$ cat config.mk
export PLATFORM = ihp-sg13g2
export DESIGN_NAME = audio_mixer_pwm_flat
export DESIGN_NICKNAME = d
export VERILOG_FILES = /design/src/rtl/audio_mixer_pwm_if.sv /design/src/rtl/audio_mixer_pwm.sv /design/src/flat_wrapper.sv
export SDC_FILE = /design/constraint.sdc
export NUM_CORES = 1
export LEC_CHECK = 0
export ABC_CLOCK_PERIOD_IN_PS = 4050
export BUFFER_PORTS_ARGS = -buffer_cell sg13g2_buf_2
export CORE_UTILIZATION = 35
export CTS_CLUSTER_SIZE = 7
export DETAILED_ROUTE_END_ITERATION = 7
export SYNTH_ARGS = -nofsm -noshare
export SYNTH_HDL_FRONTEND = slang
export SYNTH_SLANG_ARGS = --single-unit
$ cat constraint.sdc
create_clock -name i_clk -period 4.05 [get_ports i_clk]
set_input_delay 0.81 -clock i_clk [delete_from_list [all_inputs] [get_ports i_clk]]
set_output_delay 0.81 -clock i_clk [all_outputs]
set_load 0.1 [all_outputs]
$ cat src/rtl/audio_mixer_pwm_if.sv
`default_nettype none
// ============================================================================
// Module      : audio_mixer_pwm_if
// Description : Channel-sample / volume / mute / PWM-top inputs and the PWM
//               status outputs of audio_mixer_pwm, bundled as one interface.
//               master = channel-generator side, slave = the mixer.
// Revision    : 1.0 - initial release
// ============================================================================
interface audio_mixer_pwm_if #(
    parameter int NUM_CH = 4,
    parameter int IN_W   = 9,
    parameter int VOL_W  = 4,
    parameter int TOP_W  = 9
) ();
    logic [NUM_CH*IN_W-1:0]  i_ch_sample;
    logic [NUM_CH*VOL_W-1:0] i_ch_vol;
    logic [NUM_CH-1:0]       i_ch_mute;
    logic [TOP_W-1:0]        i_top;
    logic                    o_pwm;
    logic                    o_cycle_end;
    logic [TOP_W:0]          o_compare;
    logic                    o_clip;
    logic                    o_overrun;

    modport master (
        output i_ch_sample, i_ch_vol, i_ch_mute, i_top,
        input  o_pwm, o_cycle_end, o_compare, o_clip, o_overrun
    );

    modport slave (
        input  i_ch_sample, i_ch_vol, i_ch_mute, i_top,
        output o_pwm, o_cycle_end, o_compare, o_clip, o_overrun
    );
endinterface
`default_nettype wire

$ cat src/rtl/audio_mixer_pwm.sv
`default_nettype none
// ============================================================================
// Module      : audio_mixer_pwm
// Description : Time-multiplexed NUM_CH-channel mixer (one multiply per clock)
//               with per-channel volume/mute, saturation to the PWM range and
//               a programmable-period PWM DAC. Inputs sampled at one period
//               end are applied at the next period end.
//               Optional feature macro: MIXER_DITHER_EN (error-feedback
//               residue on the truncated mix).
// Revision    : 1.0 - initial release
// ============================================================================
module audio_mixer_pwm #(
    parameter int NUM_CH    = 4,
    parameter int IN_W      = 9,
    parameter int VOL_W     = 4,
    parameter int TOP_W     = 9,
    parameter int TOP_RESET = 255
) (
    input  wire logic         i_clk,
    input  wire logic         i_rst_n,
    audio_mixer_pwm_if.slave  bus
);
    localparam int C_IDX_W  = (NUM_CH > 1) ? $clog2(NUM_CH) : 1;
    localparam int C_ACC_W  = IN_W + VOL_W + $clog2(NUM_CH) + 1;
    localparam int C_PROD_W = IN_W + VOL_W + 1;
    localparam int C_MIX_W  = C_ACC_W - VOL_W;
    localparam int C_CMP_W  = (C_MIX_W > TOP_W + 1) ? C_MIX_W : TOP_W + 1;

    localparam logic [C_IDX_W-1:0] C_IDX_LAST = C_IDX_W'(NUM_CH - 1);
    localparam logic [C_IDX_W-1:0] C_IDX_ONE  = C_IDX_W'(1);
    localparam logic [TOP_W-1:0]   C_CNT_ONE  = TOP_W'(1);
    localparam logic [TOP_W:0]     C_LIM_ONE  = (TOP_W + 1)'(1);
    localparam logic [VOL_W:0]     C_VOL_ONE  = (VOL_W + 1)'(1);

    typedef enum logic [1:0] {
        S_IDLE  = 2'd0,
        S_ACCUM = 2'd1,
        S_CLAMP = 2'd2
    } state_t;

    state_t r_state;
    state_t w_state_next;

    logic [TOP_W-1:0]   r_cnt;
    logic [TOP_W-1:0]   r_top_q;
    logic               r_pwm;
    logic [TOP_W:0]     r_compare;
    logic [TOP_W:0]     r_pending;
    logic               r_pending_valid;
    logic               r_clip;
    logic               r_overrun;
    logic [IN_W-1:0]    r_smp  [NUM_CH];
    logic [VOL_W-1:0]   r_vol  [NUM_CH];
    logic [NUM_CH-1:0]  r_mute;
    logic [C_IDX_W-1:0] r_idx;
    logic [C_ACC_W-1:0] r_acc;

    logic                w_cycle_end;
    logic                w_busy;
    logic [VOL_W:0]      w_vol_p1;
    logic [C_PROD_W-1:0] w_prod;
    logic [C_PROD_W-1:0] w_term;
    logic [C_ACC_W-1:0]  w_acc_add;
    logic [C_MIX_W-1:0]  w_mix;
    logic [C_CMP_W-1:0]  w_mix_x;
    logic [TOP_W:0]      w_lim;
    logic [C_CMP_W-1:0]  w_lim_x;
    logic                w_sat;
    logic [TOP_W:0]      w_result;

    assign w_cycle_end = (r_cnt == r_top_q);
    assign w_busy      = (r_state != S_IDLE);

    // Single shared multiplier: the channel selected by r_idx, gain = vol+1.
    assign w_vol_p1  = {1'b0, r_vol[r_idx]} + C_VOL_ONE;
    assign w_prod    = {{(VOL_W + 1){1'b0}}, r_smp[r_idx]} * {{IN_W{1'b0}}, w_vol_p1};
    assign w_term    = r_mute[r_idx] ? '0 : w_prod;
    assign w_acc_add = r_acc + {{(C_ACC_W - C_PROD_W){1'b0}}, w_term};

`ifdef MIXER_DITHER_EN
    // Fraction lost by the shift is carried into the next mix.
    logic [VOL_W-1:0]   r_residue;
    logic [C_ACC_W-1:0] w_sum;
    assign w_sum = r_acc + {{(C_ACC_W - VOL_W){1'b0}}, r_residue};
    assign w_mix = w_sum[C_ACC_W-1:VOL_W];
`else
    assign w_mix = r_acc[C_ACC_W-1:VOL_W];
`endif

    // Full-scale compare is top+1 (output permanently high).
    assign w_mix_x  = C_CMP_W'(w_mix);
    assign w_lim    = {1'b0, r_top_q} + C_LIM_ONE;
    assign w_lim_x  = C_CMP_W'(w_lim);
    assign w_sat    = (w_mix_x > w_lim_x);
    assign w_result = w_sat ? w_lim : w_mix_x[TOP_W:0];

    // PWM counter, period register and registered comparator output.
    always_ff @(posedge i_clk) begin
        if (!i_rst_n) begin
            r_cnt   <= '0;
            r_top_q <= TOP_W'(TOP_RESET);
            r_pwm   <= 1'b0;
        end else begin
            r_pwm <= ({1'b0, r_cnt} < r_compare);
            if (w_cycle_end) begin
                r_cnt   <= '0;
                r_top_q <= bus.i_top;
            end else begin
                r_cnt <= r_cnt + C_CNT_ONE;
            end
        end
    end

    // Sequencer state register.
    always_ff @(posedge i_clk) begin
        if (!i_rst_n) begin
            r_state <= S_IDLE;
        end else begin
            r_state <= w_state_next;
        end
    end

    // Next-state: a period end always (re)starts a mix from a fresh snapshot.
    always_comb begin
        w_state_next = r_state;
        case (r_state)
            S_IDLE: begin
                if (w_cycle_end) w_state_next = S_ACCUM;
            end
            S_ACCUM: begin
                if (w_cycle_end)              w_state_next = S_ACCUM;
                else if (r_idx == C_IDX_LAST) w_state_next = S_CLAMP;
            end
            S_CLAMP: begin
                w_state_next = w_cycle_end ? S_ACCUM : S_IDLE;
            end
            default: w_state_next = S_IDLE;
        endcase
    end

    // Mix datapath: snapshot, accumulate, clamp, and apply at period end.
    always_ff @(posedge i_clk) begin
        if (!i_rst_n) begin
            for (int k = 0; k < NUM_CH; k++) begin
                r_smp[k] <= '0;
                r_vol[k] <= '0;
            end
            r_mute          <= '0;
            r_acc           <= '0;
            r_idx           <= '0;
            r_pending       <= '0;
            r_pending_valid <= 1'b0;
            r_compare       <= '0;
            r_clip          <= 1'b0;
            r_overrun       <= 1'b0;
`ifdef MIXER_DITHER_EN
            r_residue       <= '0;
`endif
        end else begin
            r_clip    <= 1'b0;
            r_overrun <= w_cycle_end && w_busy;
            if (w_cycle_end) begin
                for (int k = 0; k < NUM_CH; k++) begin
                    r_smp[k] <= bus.i_ch_sample[k*IN_W +: IN_W];
                    r_vol[k] <= bus.i_ch_vol[k*VOL_W +: VOL_W];
                end
                r_mute <= bus.i_ch_mute;
                r_acc  <= '0;
                r_idx  <= '0;
                // An unfinished mix is dropped; only completed results apply.
                if (r_pending_valid) begin
                    r_compare       <= r_pending;
                    r_pending_valid <= 1'b0;
                end
            end else if (r_state == S_ACCUM) begin
                r_acc <= w_acc_add;
                r_idx <= r_idx + C_IDX_ONE;
            end else if (r_state == S_CLAMP) begin
                r_pending       <= w_result;
                r_pending_valid <= 1'b1;
                r_clip          <= w_sat;
`ifdef MIXER_DITHER_EN
                r_residue       <= w_sum[VOL_W-1:0];
`endif
            end
        end
    end

    assign bus.o_pwm       = r_pwm;
    assign bus.o_cycle_end = w_cycle_end;
    assign bus.o_compare   = r_compare;
    assign bus.o_clip      = r_clip;
    assign bus.o_overrun   = r_overrun;
endmodule
`default_nettype wire
$ cat src/flat_wrapper.sv
// flat-port wrapper written by rule: the top's interface ports become plain ports
module audio_mixer_pwm_flat 
#(
    parameter int NUM_CH    = 4,
    parameter int IN_W      = 9,
    parameter int VOL_W     = 4,
    parameter int TOP_W     = 9,
    parameter int TOP_RESET = 255
)
  (i_clk, i_rst_n, bus_i_ch_sample, bus_i_ch_vol, bus_i_ch_mute, bus_i_top, bus_o_pwm, bus_o_cycle_end, bus_o_compare, bus_o_clip, bus_o_overrun);
  audio_mixer_pwm_if #(.NUM_CH(NUM_CH), .IN_W(IN_W), .VOL_W(VOL_W), .TOP_W(TOP_W)) bus_i ();
  input  wire logic i_clk;
  input  wire logic i_rst_n;
  input wire logic [$bits(bus_i.i_ch_sample)-1:0] bus_i_ch_sample;
  input wire logic [$bits(bus_i.i_ch_vol)-1:0] bus_i_ch_vol;
  input wire logic [$bits(bus_i.i_ch_mute)-1:0] bus_i_ch_mute;
  input wire logic [$bits(bus_i.i_top)-1:0] bus_i_top;
  output wire logic [$bits(bus_i.o_pwm)-1:0] bus_o_pwm;
  output wire logic [$bits(bus_i.o_cycle_end)-1:0] bus_o_cycle_end;
  output wire logic [$bits(bus_i.o_compare)-1:0] bus_o_compare;
  output wire logic [$bits(bus_i.o_clip)-1:0] bus_o_clip;
  output wire logic [$bits(bus_i.o_overrun)-1:0] bus_o_overrun;
  assign bus_i.i_ch_sample = bus_i_ch_sample;
  assign bus_i.i_ch_vol = bus_i_ch_vol;
  assign bus_i.i_ch_mute = bus_i_ch_mute;
  assign bus_i.i_top = bus_i_top;
  assign bus_o_pwm = bus_i.o_pwm;
  assign bus_o_cycle_end = bus_i.o_cycle_end;
  assign bus_o_compare = bus_i.o_compare;
  assign bus_o_clip = bus_i.o_clip;
  assign bus_o_overrun = bus_i.o_overrun;
  audio_mixer_pwm #(.NUM_CH(NUM_CH), .IN_W(IN_W), .VOL_W(VOL_W), .TOP_W(TOP_W), .TOP_RESET(TOP_RESET)) u_core (.i_clk(i_clk), .i_rst_n(i_rst_n), .bus(bus_i));
endmodule
Word-level counts from Yosys, hierarchy flattened
Memory sizes are Yosys's and may differ from the RTL's. A register that Yosys moved wholly into a read port is not among the register bits.
Cells that the tools add are included.
{"block": "word_totals", "reg_bits": 66, "mem_bits_rw": 52, "output_inout_bits": 14, "wordCells": 75, "mem_count": 2}
{"block": "op_classes", "addsub": 5, "multipliers": 1, "n_lt_le_gt_ge": 3, "n_eq_ne": 6, "muxes": 25, "bitwise_logic": 12, "n_reduce_logical": 9}
{"name": "u_core.r_smp", "words": 4, "word_bits": 9, "read_ports": 1, "rd_ports_with_merged_regs": 1, "wr": 4, "line_no": "audio_mixer_pwm.sv:52", "source": "logic [IN_W-1:0] r_smp [NUM_CH];"}
{"name": "u_core.r_vol", "words": 4, "word_bits": 4, "read_ports": 1, "rd_ports_with_merged_regs": 1, "wr": 4, "line_no": "audio_mixer_pwm.sv:53", "source": "logic [VOL_W-1:0] r_vol [NUM_CH];"}
{"op": "$mux W9", "count": 4}
{"op": "$add A16 B14 Y16", "count": 1}
{"op": "$mux W4", "count": 4}
{"op": "$mul A9 B5 Y14", "count": 1}
{"op": "$mux W14", "count": 1}
{"op": "$mux W2", "count": 7}
{"op": "$gt A12 B10 Y1", "count": 1}
{"op": "$add A9 B1 Y10 const B", "count": 1}
{"op": "$lt A9 B10 Y1", "count": 1}
{"op": "$mux W10", "count": 1}
{"op": "$add A9 B1 Y9 const B", "count": 1}
{"op": "$eq A9 B9 Y1", "count": 1}
{"op": "$or A1 B1 Y1", "count": 8}
{"op": "$mux W1", "count": 6}
{"op": "$pmux W2 S3", "count": 1}
{"op": "$reduce_and A2 Y1", "count": 3}
{"op": "$add A4 B1 Y5 const B", "count": 1}
{"op": "$eq A2 B2 Y1 const B", "count": 2}
{"op": "$not A1 Y1", "count": 4}
{"op": "$reduce_or A4 Y1", "count": 1}
{"op": "$lt A2 B3 Y1 const B", "count": 1}
{"op": "$ne A3 B1 Y1 const B", "count": 1}
{"op": "$reduce_and A3 Y1", "count": 1}
{"op": "$add A2 B1 Y2 const B", "count": 1}
{"op": "other kinds (7)", "count": 7}

Depth between registers and ports, before layout
Gate-level depths: netlist (run 1).
{"block": "logic_depth", "ltp_word": 5, "depth_mapped": 26, "mapped_depth_nobuf": 19}

Worst setup path before layout (run 1)
No wires, ideal clock.
{"block": "synth_path", "kind": "register -> register", "startpoint": "register (tool-made name)", "endpoint": "register u_core.r_acc[15]", "setup_ns": 0.122, "arrival_time_ns": 3.195, "required_ns": 3.928, "path_slack_ns": 0.732, "path_stages_with_launch": 25, "path_cell_list": "dfrbpq_1 > buf_8 > mux4_1 > buf_4 > and3_2 > buf_8 > nand2b_1 > a21o_1 > a221oi_1 > buf_2 > a221oi_1 > or2_1 > a221oi_1 > nor4_1 > nor4_1 > mux2_1 > nand2_1 > and4_1 > or4_1 > buf_4 > a221oi_1 > nor4_2 > nor2_1 > xnor2_1 > nor2_1"}
{"item": "end signal, assigned", "line_no": "audio_mixer_pwm.sv:176", "source": "r_acc <= w_acc_add;"}
{"item": "end, declared", "line_no": "audio_mixer_pwm.sv:56", "source": "logic [C_ACC_W-1:0] r_acc;"}

==> results of run 1 <==
[synth_stat cells (all sizes together)]
cell type and instances:
or4 2, inv 43, or2 19, nor2b 20, a221oi 19, and4 5, a22oi 22, a21oi 123
dfrbpq 120, nand2b 21, and3 11, nand4 15, nand3 36, mux4 13, mux2 41, xnor2 59
nor4 10, nor2 106, or3 5, xor2 25, tiehi 1, nand3b 7, o21ai 59, and2 34
a21o 29, buf 101, nor3 19, nand2 193
[per-layer routing]
| metal | wire (um) | GRT usage, % |
|---|---|---|
| Metal4 | 539 | 0 |
| Metal3 | 13300 | 10.3 |
| Metal2 | 17500 | 16.9 |
| Metal5 | 0 | 0 |
[power breakdown]
group	total (mW)	switching (mW)	internal, mW
clock	1.65	0.470	1.17
sequential	1.60	0.00262	1.60
combinational	0.0509	0.0303	0.0204
total	3.30	0.503	2.79
[worst max-delay path, cell delays in order, from the launching register on]
cell and delay, ns:
dfrbpq_2 0.27, mux4_1 0.32, buf_1 0.22, buf_1 0.20, mux2_1 0.20, mux2_1 0.22
xnor2_1 0.14, nand3b_1 0.14, a22oi_1 0.11, a22oi_1 0.19, and2_1 0.17, a21o_1 0.13
a22oi_1 0.13, mux2_1 0.21, and4_1 0.10, or4_1 0.29, a221oi_1 0.25, nor4_2 0.12
nor3_2 0.09, xnor2_1 0.11, nor2_1 0.05
[layout by cell type (no fill, tap or decap), types with 41 or more instances in the layout]
cell type / synthesis / routed
o21ai_1: 59 / 59
dfrbpq_1: 120 / 118
xnor2_1: 59 / 59
mux2_1: 41 / 41
nor2_1: 106 / 105
buf_1: 78 / 97
buf_2: 9 / 89
tiehi: 1 / 120
a21oi_1: 123 / 122
inv_1: 42 / 50
nand2_1: 192 / 192
[flip-flops by register name, summed over array words and instances, names as in the netlist, 2 cells and up, named ones only]
| signal | cells |
|---|---|
| u_core.r_vol | 16 |
| u_core.r_acc | 16 |
| u_core.r_smp | 36 |
| u_core.r_state | 2 |
| u_core.r_cnt | 9 |
| u_core.r_mute | 4 |
| u_core.r_top_q | 9 |
| u_core.r_idx | 2 |
| u_core.r_pending | 10 |
| u_core.bus.o_compare | 10 |
[area by class of cell]
class | count | share of cell area, %
multi-input combinational | 893 | 47.6
clock inverter | 8 | 0.225
tie | 120 | 4.50
timing repair buffer | 190 | 8.25
sequential | 120 | 30.4
inverter | 43 | 1.22
clock buffer | 49 | 7.77
[metrics by stage]
stage	util, %	area (um2)	power [mW]	hold slack [ns]
finish	42.5	19400	3.30	0.295
global route	42.5	19400	3.39	0.315
CTS	42.0	19100	3.31	0.295
detailed placement	38.6	17600	1.66	0.288
global placement	38.6	17600	1.66	0.283
floorplan	-	17100	1.64	0.270
[cells by family (layout without fill, tap and decap cells)]
kind of cell / count (synthesis) / after routing / synth area share (%)
compound gates: 252 / 252 / 15.6
xor+xnor: 84 / 84 / 7.51
buf+inv: 144 / 290 / 7.10
flops: 120 / 120 / 36.2
mux: 54 / 54 / 7.63
other cells: 1 / 120 / 0.0447
simple gates: 503 / 503 / 25.9
[final timing paths]
kind,startpoint,to,slack (ns),cells past startpoint
max,register,u_core.r_acc[14]$_SDFFE_PP0P_,0.26,20
min,u_core.r_mute[2]$_SDFFE_PN0P_,u_core.r_mute[2]$_SDFFE_PN0P_,0.29,2
max reg2reg,register,u_core.r_acc[14]$_SDFFE_PP0P_,0.26,20
min reg2reg,u_core.r_mute[2]$_SDFFE_PN0P_,u_core.r_mute[2]$_SDFFE_PN0P_,0.29,2
[what timing repair did]
item | CTS | global route
gates resized for setup | 0 | 9
endpoints found under the setup margin | 0 | 6
setup buffers | 0 | 21
==> impl_metrics.yaml, run 1 <==
grt:
  grt_max_degree: 17
  grt_overflow_total: 0
  grtUsageTotal_pct: 6.64
  antenna_found_initial: 0
  grt_pass1_wl_um: 50300
  first_global_vias: 8181
detailed_routing:
  vias: 8184
  routedWlPerCell_um: 22.0
  drt_iter0_drc: 439
  ant_nets: 0
  viasPerCell: 5.75
  drt_wl_total_um: 31300
  first_pass_iters: 4
  drc_errors: 0
sta:
  clock_skew_ns: 0.0201
  fmax_mhz: 264
  finalMaxSlewViolations: 0
  worstMarginPinSlew_ns: 0.540
  final.setup.tns_ns: 0
  drv_fanout: 1
  fin_crit_sh_pct: 93.5
  relSlewSlack_pct: 78.5
  setup_violations: 0
  finalWorstSetupSlack_ns: 0.265
  min_period_ns: 3.79
  hold_viol_final: 0
setup_path:
  startpoint_type: "register"
  cp_max_fo: 8
  crit_type: "reg2reg"
  crit_arrival_ns: 4.03
  cp.required_ns: 4.29
  cp-end-kind: "register"
synth:
  avgSynthCellArea_um2: 14.0
  syn_area_um2: 16200
  synth_cell_types: 37
  synth_cells: 1158
  yosys_register_bits: 120
  yosysWarnings: 1
  yosysTopAreaCellShare_pct: 36.2
  yosys-top-cells-area: "dfrbpq_1 (36%), nand2_1 (8.6%), a21oi_1 (6.9%)"
  yosysTopAreaCell: "dfrbpq_1"
  yosysSeqAreaShare_pct: 36.2
clocking:
  clkLatencyLatePin_ns: 0.38
  htree_levels: 5
  cts_tree: "built"
  cts_root_buf: "buf_8"
  cts_buffers: 49
  cts.clk_slew.worst_paths_ns: 0.02
  numClockSinks: 120
  holdBufCountCts: 0
  clockBufferDepth: 3
place:
  preCtsSetupSlack_ns: 0.0372
  port_buffers: 80
  place_congestion: 0.492
  dp_hpwl_um: 24700
  numPlacedInstances: 1345
floorplan:
  num_io_pins: 81
  dieArea_um2: 62700
  core_area_um2: 45500
  rows: 56
  n_tap_cell: 0
  die_x_um: 250
  start_util_pct: 35.7
  fp.dieH_um: 250
power:
  powerDensity_nw_per_um2: 170
  ir_drop_mv: 9.02
  power_leakage_nw: 1730
run_status:
  violations: "max-fanout violations"
  status: "complete, but fails checks"
final_layout:
  multiInputGateArea_um2: 9220
  ff_latch_area_um2: 5880
  fin_cells: 1423
  syn2layout_area_growth_pct: 19.2
  drive_gt1_share_pct: 10.8
  final_nets: 1484
  fill_cells: 2822
  n_antenna_cell: 0
flow_run:
  cap_viol_max_count: 0
worst_hold_path:
  hold_path.class: "reg2reg"
No activity file was read; power rests on OpenSTA's default activity.
==> inputs of run 2 (changes only) <==
--- a/config.mk
+++ b/config.mk
@@ -7,7 +7,9 @@
 export LEC_CHECK = 0
 export ABC_CLOCK_PERIOD_IN_PS = 4050
 export BUFFER_PORTS_ARGS = -buffer_cell sg13g2_buf_2
-export CORE_UTILIZATION = 35
+export CAP_MARGIN = 10
+export CORE_UTILIZATION = 36
+export CTS_BUF_LIST = sg13g2_buf_8
 export CTS_CLUSTER_SIZE = 7
 export DETAILED_ROUTE_END_ITERATION = 7
 export SYNTH_ARGS = -nofsm -noshare
==> run 2 against run 1 <==
The run still ends with max-fanout violations unresolved. Sequential cell count unchanged. Clock skew decreased by 0.012 ns. Cell area down 2.3%. Clock-buffer cell count is the same. Wire length increased by 0.22%. Global-route usage increased by 0.24 points.
==> impl_metrics.yaml, run 2 (synthesis results as in run 1) <==
setup_path:
  path_depth: 22
  startpoint_type: "register"
  crit_type: "reg2reg"
  path_buf_inv: 3
  cp_slowest_stage_delay_ns: 0.29
  crit_top_cell: "xnor2_1"
  rr_worst_depth: 22
  crit_arrival_ns: 3.96
  cp-end-kind: "register"
  slowest_stage: "or4_1"
  cp_cell_sequence: "buf_8, buf_1, mux4_1, buf_2, nor3_1, or2_1, a221oi_1, xnor2_1, xnor2_1, xnor2_1, o21ai_1, a21oi_1, or2_1, a221oi_1, o21ai_1, and4_1, or4_1, a221oi_1, nor4_2, nor3_2, xnor2_1, nor2_1"
  cp.required_ns: 4.23
  cp_top_family: "compound AO/OA/AOI/OAI gates"
  cp_max_fo: 8
grt:
  first_global_vias: 8497
  grt_max_degree: 17
  grt_overflow_total: 0
  grt_pass1_wl_um: 51400
  antenna_found_initial: 0
  grtUsageTotal_pct: 6.87
clocking:
  cts.clk_slew.worst_paths_ns: 0.03
  cts_tree: "built"
  cts_root_buf: "buf_8"
  clkLatencyLatePin_ns: 0.31
  numClockSinks: 120
  clockBufferDepth: 3
  holdBufCountCts: 0
  htree_levels: 5
  cts_buffers: 49
final_layout:
  drive_gt1_share_pct: 10.9
  n_antenna_cell: 0
  fill_cells: 2782
  regMostFlops: "u_core.r_smp"
  final_core_util_pct: 43.0
  syn2layout_area_growth_pct: 16.4
  final_common_cell: "nand2_1"
  largest_reg_flops: 36
  final_area_um2: 18900
  final_nets: 1474
  largestRegisters: "u_core.r_smp x36, u_core.r_acc x16, u_core.r_vol x16"
  layout_common_cells: "nand2_1 (192), a21oi_1 (122), tiehi (120)"
worst_hold_path:
  hold_depth: 2
  min_from: "u_core.r_smp[2][7]$_SDFFCE_PN0P_"
  hold_path.class: "reg2reg"
power:
  power_frac_comb_pct: 1.7
  power_leakage_nw: 1640
  p_switching_mw: 0.458
  powerDensity_nw_per_um2: 157
  switching_share_pct: 15.4
  internal_power_mw: 2.51
  power.share.sequential_pct: 54.0
  power_frac_clock_pct: 44.3
  ir_drop_mv: 2.54
detailed_routing:
  wl_metal4_um: 531
  drc_errors: 0
  drt_iter0_drc: 420
  routedWlPerCell_um: 22.2
  viasPerCell: 5.81
  wl_metal3_um: 13800
  drt_wl_total_um: 31400
  metal2Wirelength_um: 17000
  ant_nets: 0
  vias: 8213
  first_pass_iters: 4
place:
  dp_hpwl_um: 24900
  preCtsSetupSlack_ns: 0.0623
  port_buffers: 80
  place_area_um2: 17600
  place_congestion: 0.502
floorplan:
  rows: 55
  die_x_um: 247
  fp.dieH_um: 247
  core_area_um2: 44000
  num_io_pins: 81
  start_util_pct: 36.9
  dieArea_um2: 61200
  n_tap_cell: 0
sta:
  relSlewSlack_pct: 78.1
  worstMarginPinSlew_ns: 0.549
  drv_fanout: 1
  setup_violations: 0
  fmax_mhz: 265
  finalMaxSlewViolations: 0
  final.setup.tns_ns: 0
  fin_crit_sh_pct: 93.2
  clock_skew_ns: 0.00831
  min_period_ns: 3.78
  finalWorstSetupSlack_ns: 0.274
  hold_viol_final: 0
  whs_ns: 0.297
run_status:
  status: "complete, but fails checks"
  violations: "max-fanout violations"
flow_run:
  cap_viol_max_count: 0
[run 2: changes by cell type in the layout (fill, tap and decap cells not counted), sizes merged]
cell / change
buf: -10
[run 2: power groups by stage]
stage / Combinational [mW] / Sequential (mW) / Clock (mW)
after CTS: 0.0496 / 1.60 / 1.33
final: 0.0514 / 1.60 / 1.31
after floorplan: 0.0252 / 1.61 / 0
after global placement: 0.0488 / 1.61 / 0
after detailed placement: 0.0495 / 1.61 / 0
after global routing: 0.0578 / 1.60 / 1.39
[run 2: area by class of cell]
class	count	area (um2)	share of cell area, %
tie	120	871	4.61
clock buffer	49	1160	6.11
timing repair buffer	180	1500	7.91
multi-input combinational	893	9220	48.8
clock inverter	8	43.5	0.230
sequential	120	5880	31.1
inverter	43	238	1.26
[run 2: tightest hold or removal path, delay by kind of cell (launching register included)]
family | cells | cell delay (ns)
AOI/OAI and AO/OA | 1 | 0.05
DFF | 1 | 0.17
and+or+nand+nor | 1 | 0.03
[run 2: metrics by stage]
step | total power [mW] | cells
2_1_floorplan | 1.64 | 1277
3_3_place_gp | 1.66 | 1345
3_5_place_dp | 1.66 | 1345
4_1_cts | 2.97 | 1402
5_1_grt | 3.05 | 1413
6_report | 2.97 | 1413
[run 2: path summary, 6_finish.rpt]
| check | end | slack (ns) |
|---|---|---|
| setup / recovery | u_core.r_acc[14]$_SDFFE_PP0P_ | 0.27 |
| setup reg to reg | u_core.r_acc[14]$_SDFFE_PP0P_ | 0.27 |
| hold reg to reg | u_core.r_smp[2][7]$_SDFFCE_PN0P_ | 0.30 |
| hold / removal | u_core.r_smp[2][7]$_SDFFCE_PN0P_ | 0.30 |
[run 2: per-layer routing]
metal	track usage (%)	part of all wire (%)	vias to the layer above
Metal1	-	-	4405
Metal2	17.1	54	3689
Metal3	11.0	44	119
Metal4	0	1.7	0
Metal5	0	0	-
[run 2: timing repair]
action	4_1_cts	5_1_grt
gates resized for setup	0	14
endpoints found under the setup margin	0	6
setup buffers	0	11
==> inputs of run 3 (changes only) <==
--- a/config.mk
+++ b/config.mk
@@ -5,9 +5,8 @@
 export SDC_FILE = /design/constraint.sdc
 export NUM_CORES = 1
 export LEC_CHECK = 0
-export ABC_CLOCK_PERIOD_IN_PS = 4050
+export ABC_CLOCK_PERIOD_IN_PS = 3650
 export BUFFER_PORTS_ARGS = -buffer_cell sg13g2_buf_2
-export CAP_MARGIN = 10
 export CORE_UTILIZATION = 36
 export CTS_BUF_LIST = sg13g2_buf_8
 export CTS_CLUSTER_SIZE = 7
==> constraint.sdc (replaced) <==
create_clock -name i_clk -period 3.65 [get_ports i_clk]
set_input_delay 0.73 -clock i_clk [delete_from_list [all_inputs] [get_ports i_clk]]
set_output_delay 0.73 -clock i_clk [all_outputs]
set_load 0.1 [all_outputs]
==> run 3 against run 2 <==
Clock power up 11%. Maximum frequency up 6.1%. Clock skew rose by 0.0084 ns. Worst hold slack lost 0.0021 ns. Global-route usage fell by 0.050 points. Wire length is 3.2% higher. The run still ends with max-fanout violations unresolved. Die area did not move. Via count increased by 3.3%. Critical endpoint unchanged. Utilization up 1.8 points. Combinational power increased by 9.5%. Highest routed layer is now Metal5.
==> impl_metrics.yaml, run 3 (synthesis results as in run 1) <==
place:
  place_congestion: 0.500
  preCtsSetupSlack_ns: -0.0718
  port_buffers: 80
  dp_hpwl_um: 25000
setup_path:
  crit_arrival_ns: 3.74
  cp-end-kind: "register"
  slowest_stage: "mux4_1"
  crit_type: "reg2reg"
  crit_top_cell: "buf_1"
  cp.required_ns: 3.83
  cp_max_fo: 7
  cp_slowest_stage_delay_ns: 0.29
  startpoint_type: "register"
final_layout:
  layout_common_cells: "nand2_1 (192), buf_1 (144), tiehi (120)"
  final_core_util_pct: 44.8
  largest_reg_flops: 36
  drive_gt1_share_pct: 12.9
  largestRegisters: "u_core.r_smp x36, u_core.r_acc x16, u_core.r_vol x16"
  final_common_cell: "nand2_1"
  final_nets: 1557
  regMostFlops: "u_core.r_smp"
  n_antenna_cell: 0
  syn2layout_area_growth_pct: 21.4
detailed_routing:
  drt_iter0_drc: 390
  drc_errors: 0
  first_pass_iters: 4
  viasPerCell: 5.67
  vias: 8484
  drt_wl_total_um: 32400
  ant_nets: 0
  routedWlPerCell_um: 21.6
floorplan:
  num_io_pins: 81
  n_tap_cell: 0
  fp.dieH_um: 247
  rows: 55
  start_util_pct: 36.9
  core_area_um2: 44000
  dieArea_um2: 61200
  die_x_um: 247
clocking:
  cts_buffers: 49
  holdBufCountCts: 0
  cts_root_buf: "buf_8"
  clockBufferDepth: 3
  cts_tree: "built"
  htree_levels: 5
  clkLatencyLatePin_ns: 0.31
  numClockSinks: 120
  cts.clk_slew.worst_paths_ns: 0.03
sta:
  fmax_mhz: 281
  worstMarginPinSlew_ns: 0.396
  fin_crit_sh_pct: 97.5
  relSlewSlack_pct: 84.2
  hold_viol_final: 0
  drv_fanout: 1
  clock_skew_ns: 0.0167
  rsz0062_at_grt: "yes"
  min_period_ns: 3.56
  setup_violations: 0
  finalWorstSetupSlack_ns: 0.0911
  whs_ns: 0.295
  finalMaxSlewViolations: 0
  final.setup.tns_ns: 0
grt:
  grt_pass1_wl_um: 51000
  grt_overflow_total: 0
  grtUsageTotal_pct: 6.82
  first_global_vias: 8533
  antenna_found_initial: 0
  grt_max_degree: 17
run_status:
  violations: "max-fanout violations"
  status: "complete, but fails checks"
flow_run:
  cap_viol_max_count: 0
power:
  switching_share_pct: 15.2
  power_leakage_nw: 1600
  powerDensity_nw_per_um2: 166
  power_frac_comb_pct: 1.7
  internal_power_mw: 2.78
  power_frac_clock_pct: 44.1
  p_switching_mw: 0.497
  ir_drop_mv: 2.76
  power.share.sequential_pct: 54.1
worst_hold_path:
  hold_path.class: "reg2reg"
==> run 3: stage by stage <==
step | power (mW) | area, um2 | instances
after floorplan | 1.81 | 17100 | 1277
after global placement | 1.84 | 17700 | 1364
after detailed placement | 1.84 | 17700 | 1364
after CTS | 3.29 | 19000 | 1433
after global routing | 3.37 | 19700 | 1496
final | 3.28 | 19700 | 1496
==> run 3: final timing paths <==
check / startpoint / to / slack [ns] / cells past startpoint
max: register / u_core.r_acc[14]$_SDFFE_PP0P_ / 0.09 / 28
min: u_core.r_mute[3]$_SDFFE_PN0P_ / u_core.r_mute[3]$_SDFFE_PN0P_ / 0.29 / 2
max reg2reg: register / u_core.r_acc[14]$_SDFFE_PP0P_ / 0.09 / 28
min reg2reg: u_core.r_mute[3]$_SDFFE_PN0P_ / u_core.r_mute[3]$_SDFFE_PN0P_ / 0.29 / 2
==> run 3: power by group through the flow <==
| stage | combinational (mW) | clock, mW | sequential [mW] |
|---|---|---|---|
| detailed placement | 0.0543 | 0 | 1.79 |
| floorplan | 0.0279 | 0 | 1.79 |
| finish | 0.0563 | 1.45 | 1.78 |
| global placement | 0.0538 | 0 | 1.79 |
| CTS | 0.0547 | 1.46 | 1.78 |
| global route | 0.0639 | 1.53 | 1.78 |
==> run 3: repair_timing <==
action,CTS,global route
gates cloned,0,0
pin swaps,3,46
resized for setup,2,37
setup buffers,12,63
endpoints found under the setup margin,5,6
==> run 3: critical path, delay by kind of cell, from the launching register on <==
family / cells / cell delay [ns]
AOI/OAI and AO/OA: 4 / 0.62
and+or+nand+nor: 9 / 1.00
DFF: 1 / 0.20
xor gates and xnor gates: 1 / 0.11
muxes: 2 / 0.47
buffers and inverters: 12 / 1.03
==> run 3: layer usage <==
layer	up-vias	wire length [um]	part of all wire, %	GRT usage, %
Metal1	4580	-	-	-
Metal3	141	13900	43	10.8
Metal2	3761	17600	54	17.1
Metal4	2	784	2.4	0
Metal5	-	26	0.080	0
==> run 3: area by class of cell <==
type / instances / area (um2)
Fill cell: 2732 / 24300
Multi-Input combinational cell: 893 / 9290
Sequential cell: 120 / 5880
Timing Repair Buffer: 263 / 2240
Clock buffer: 49 / 1160
Tie cell: 120 / 871
Inverter: 43 / 236
Clock inverter: 8 / 43.5
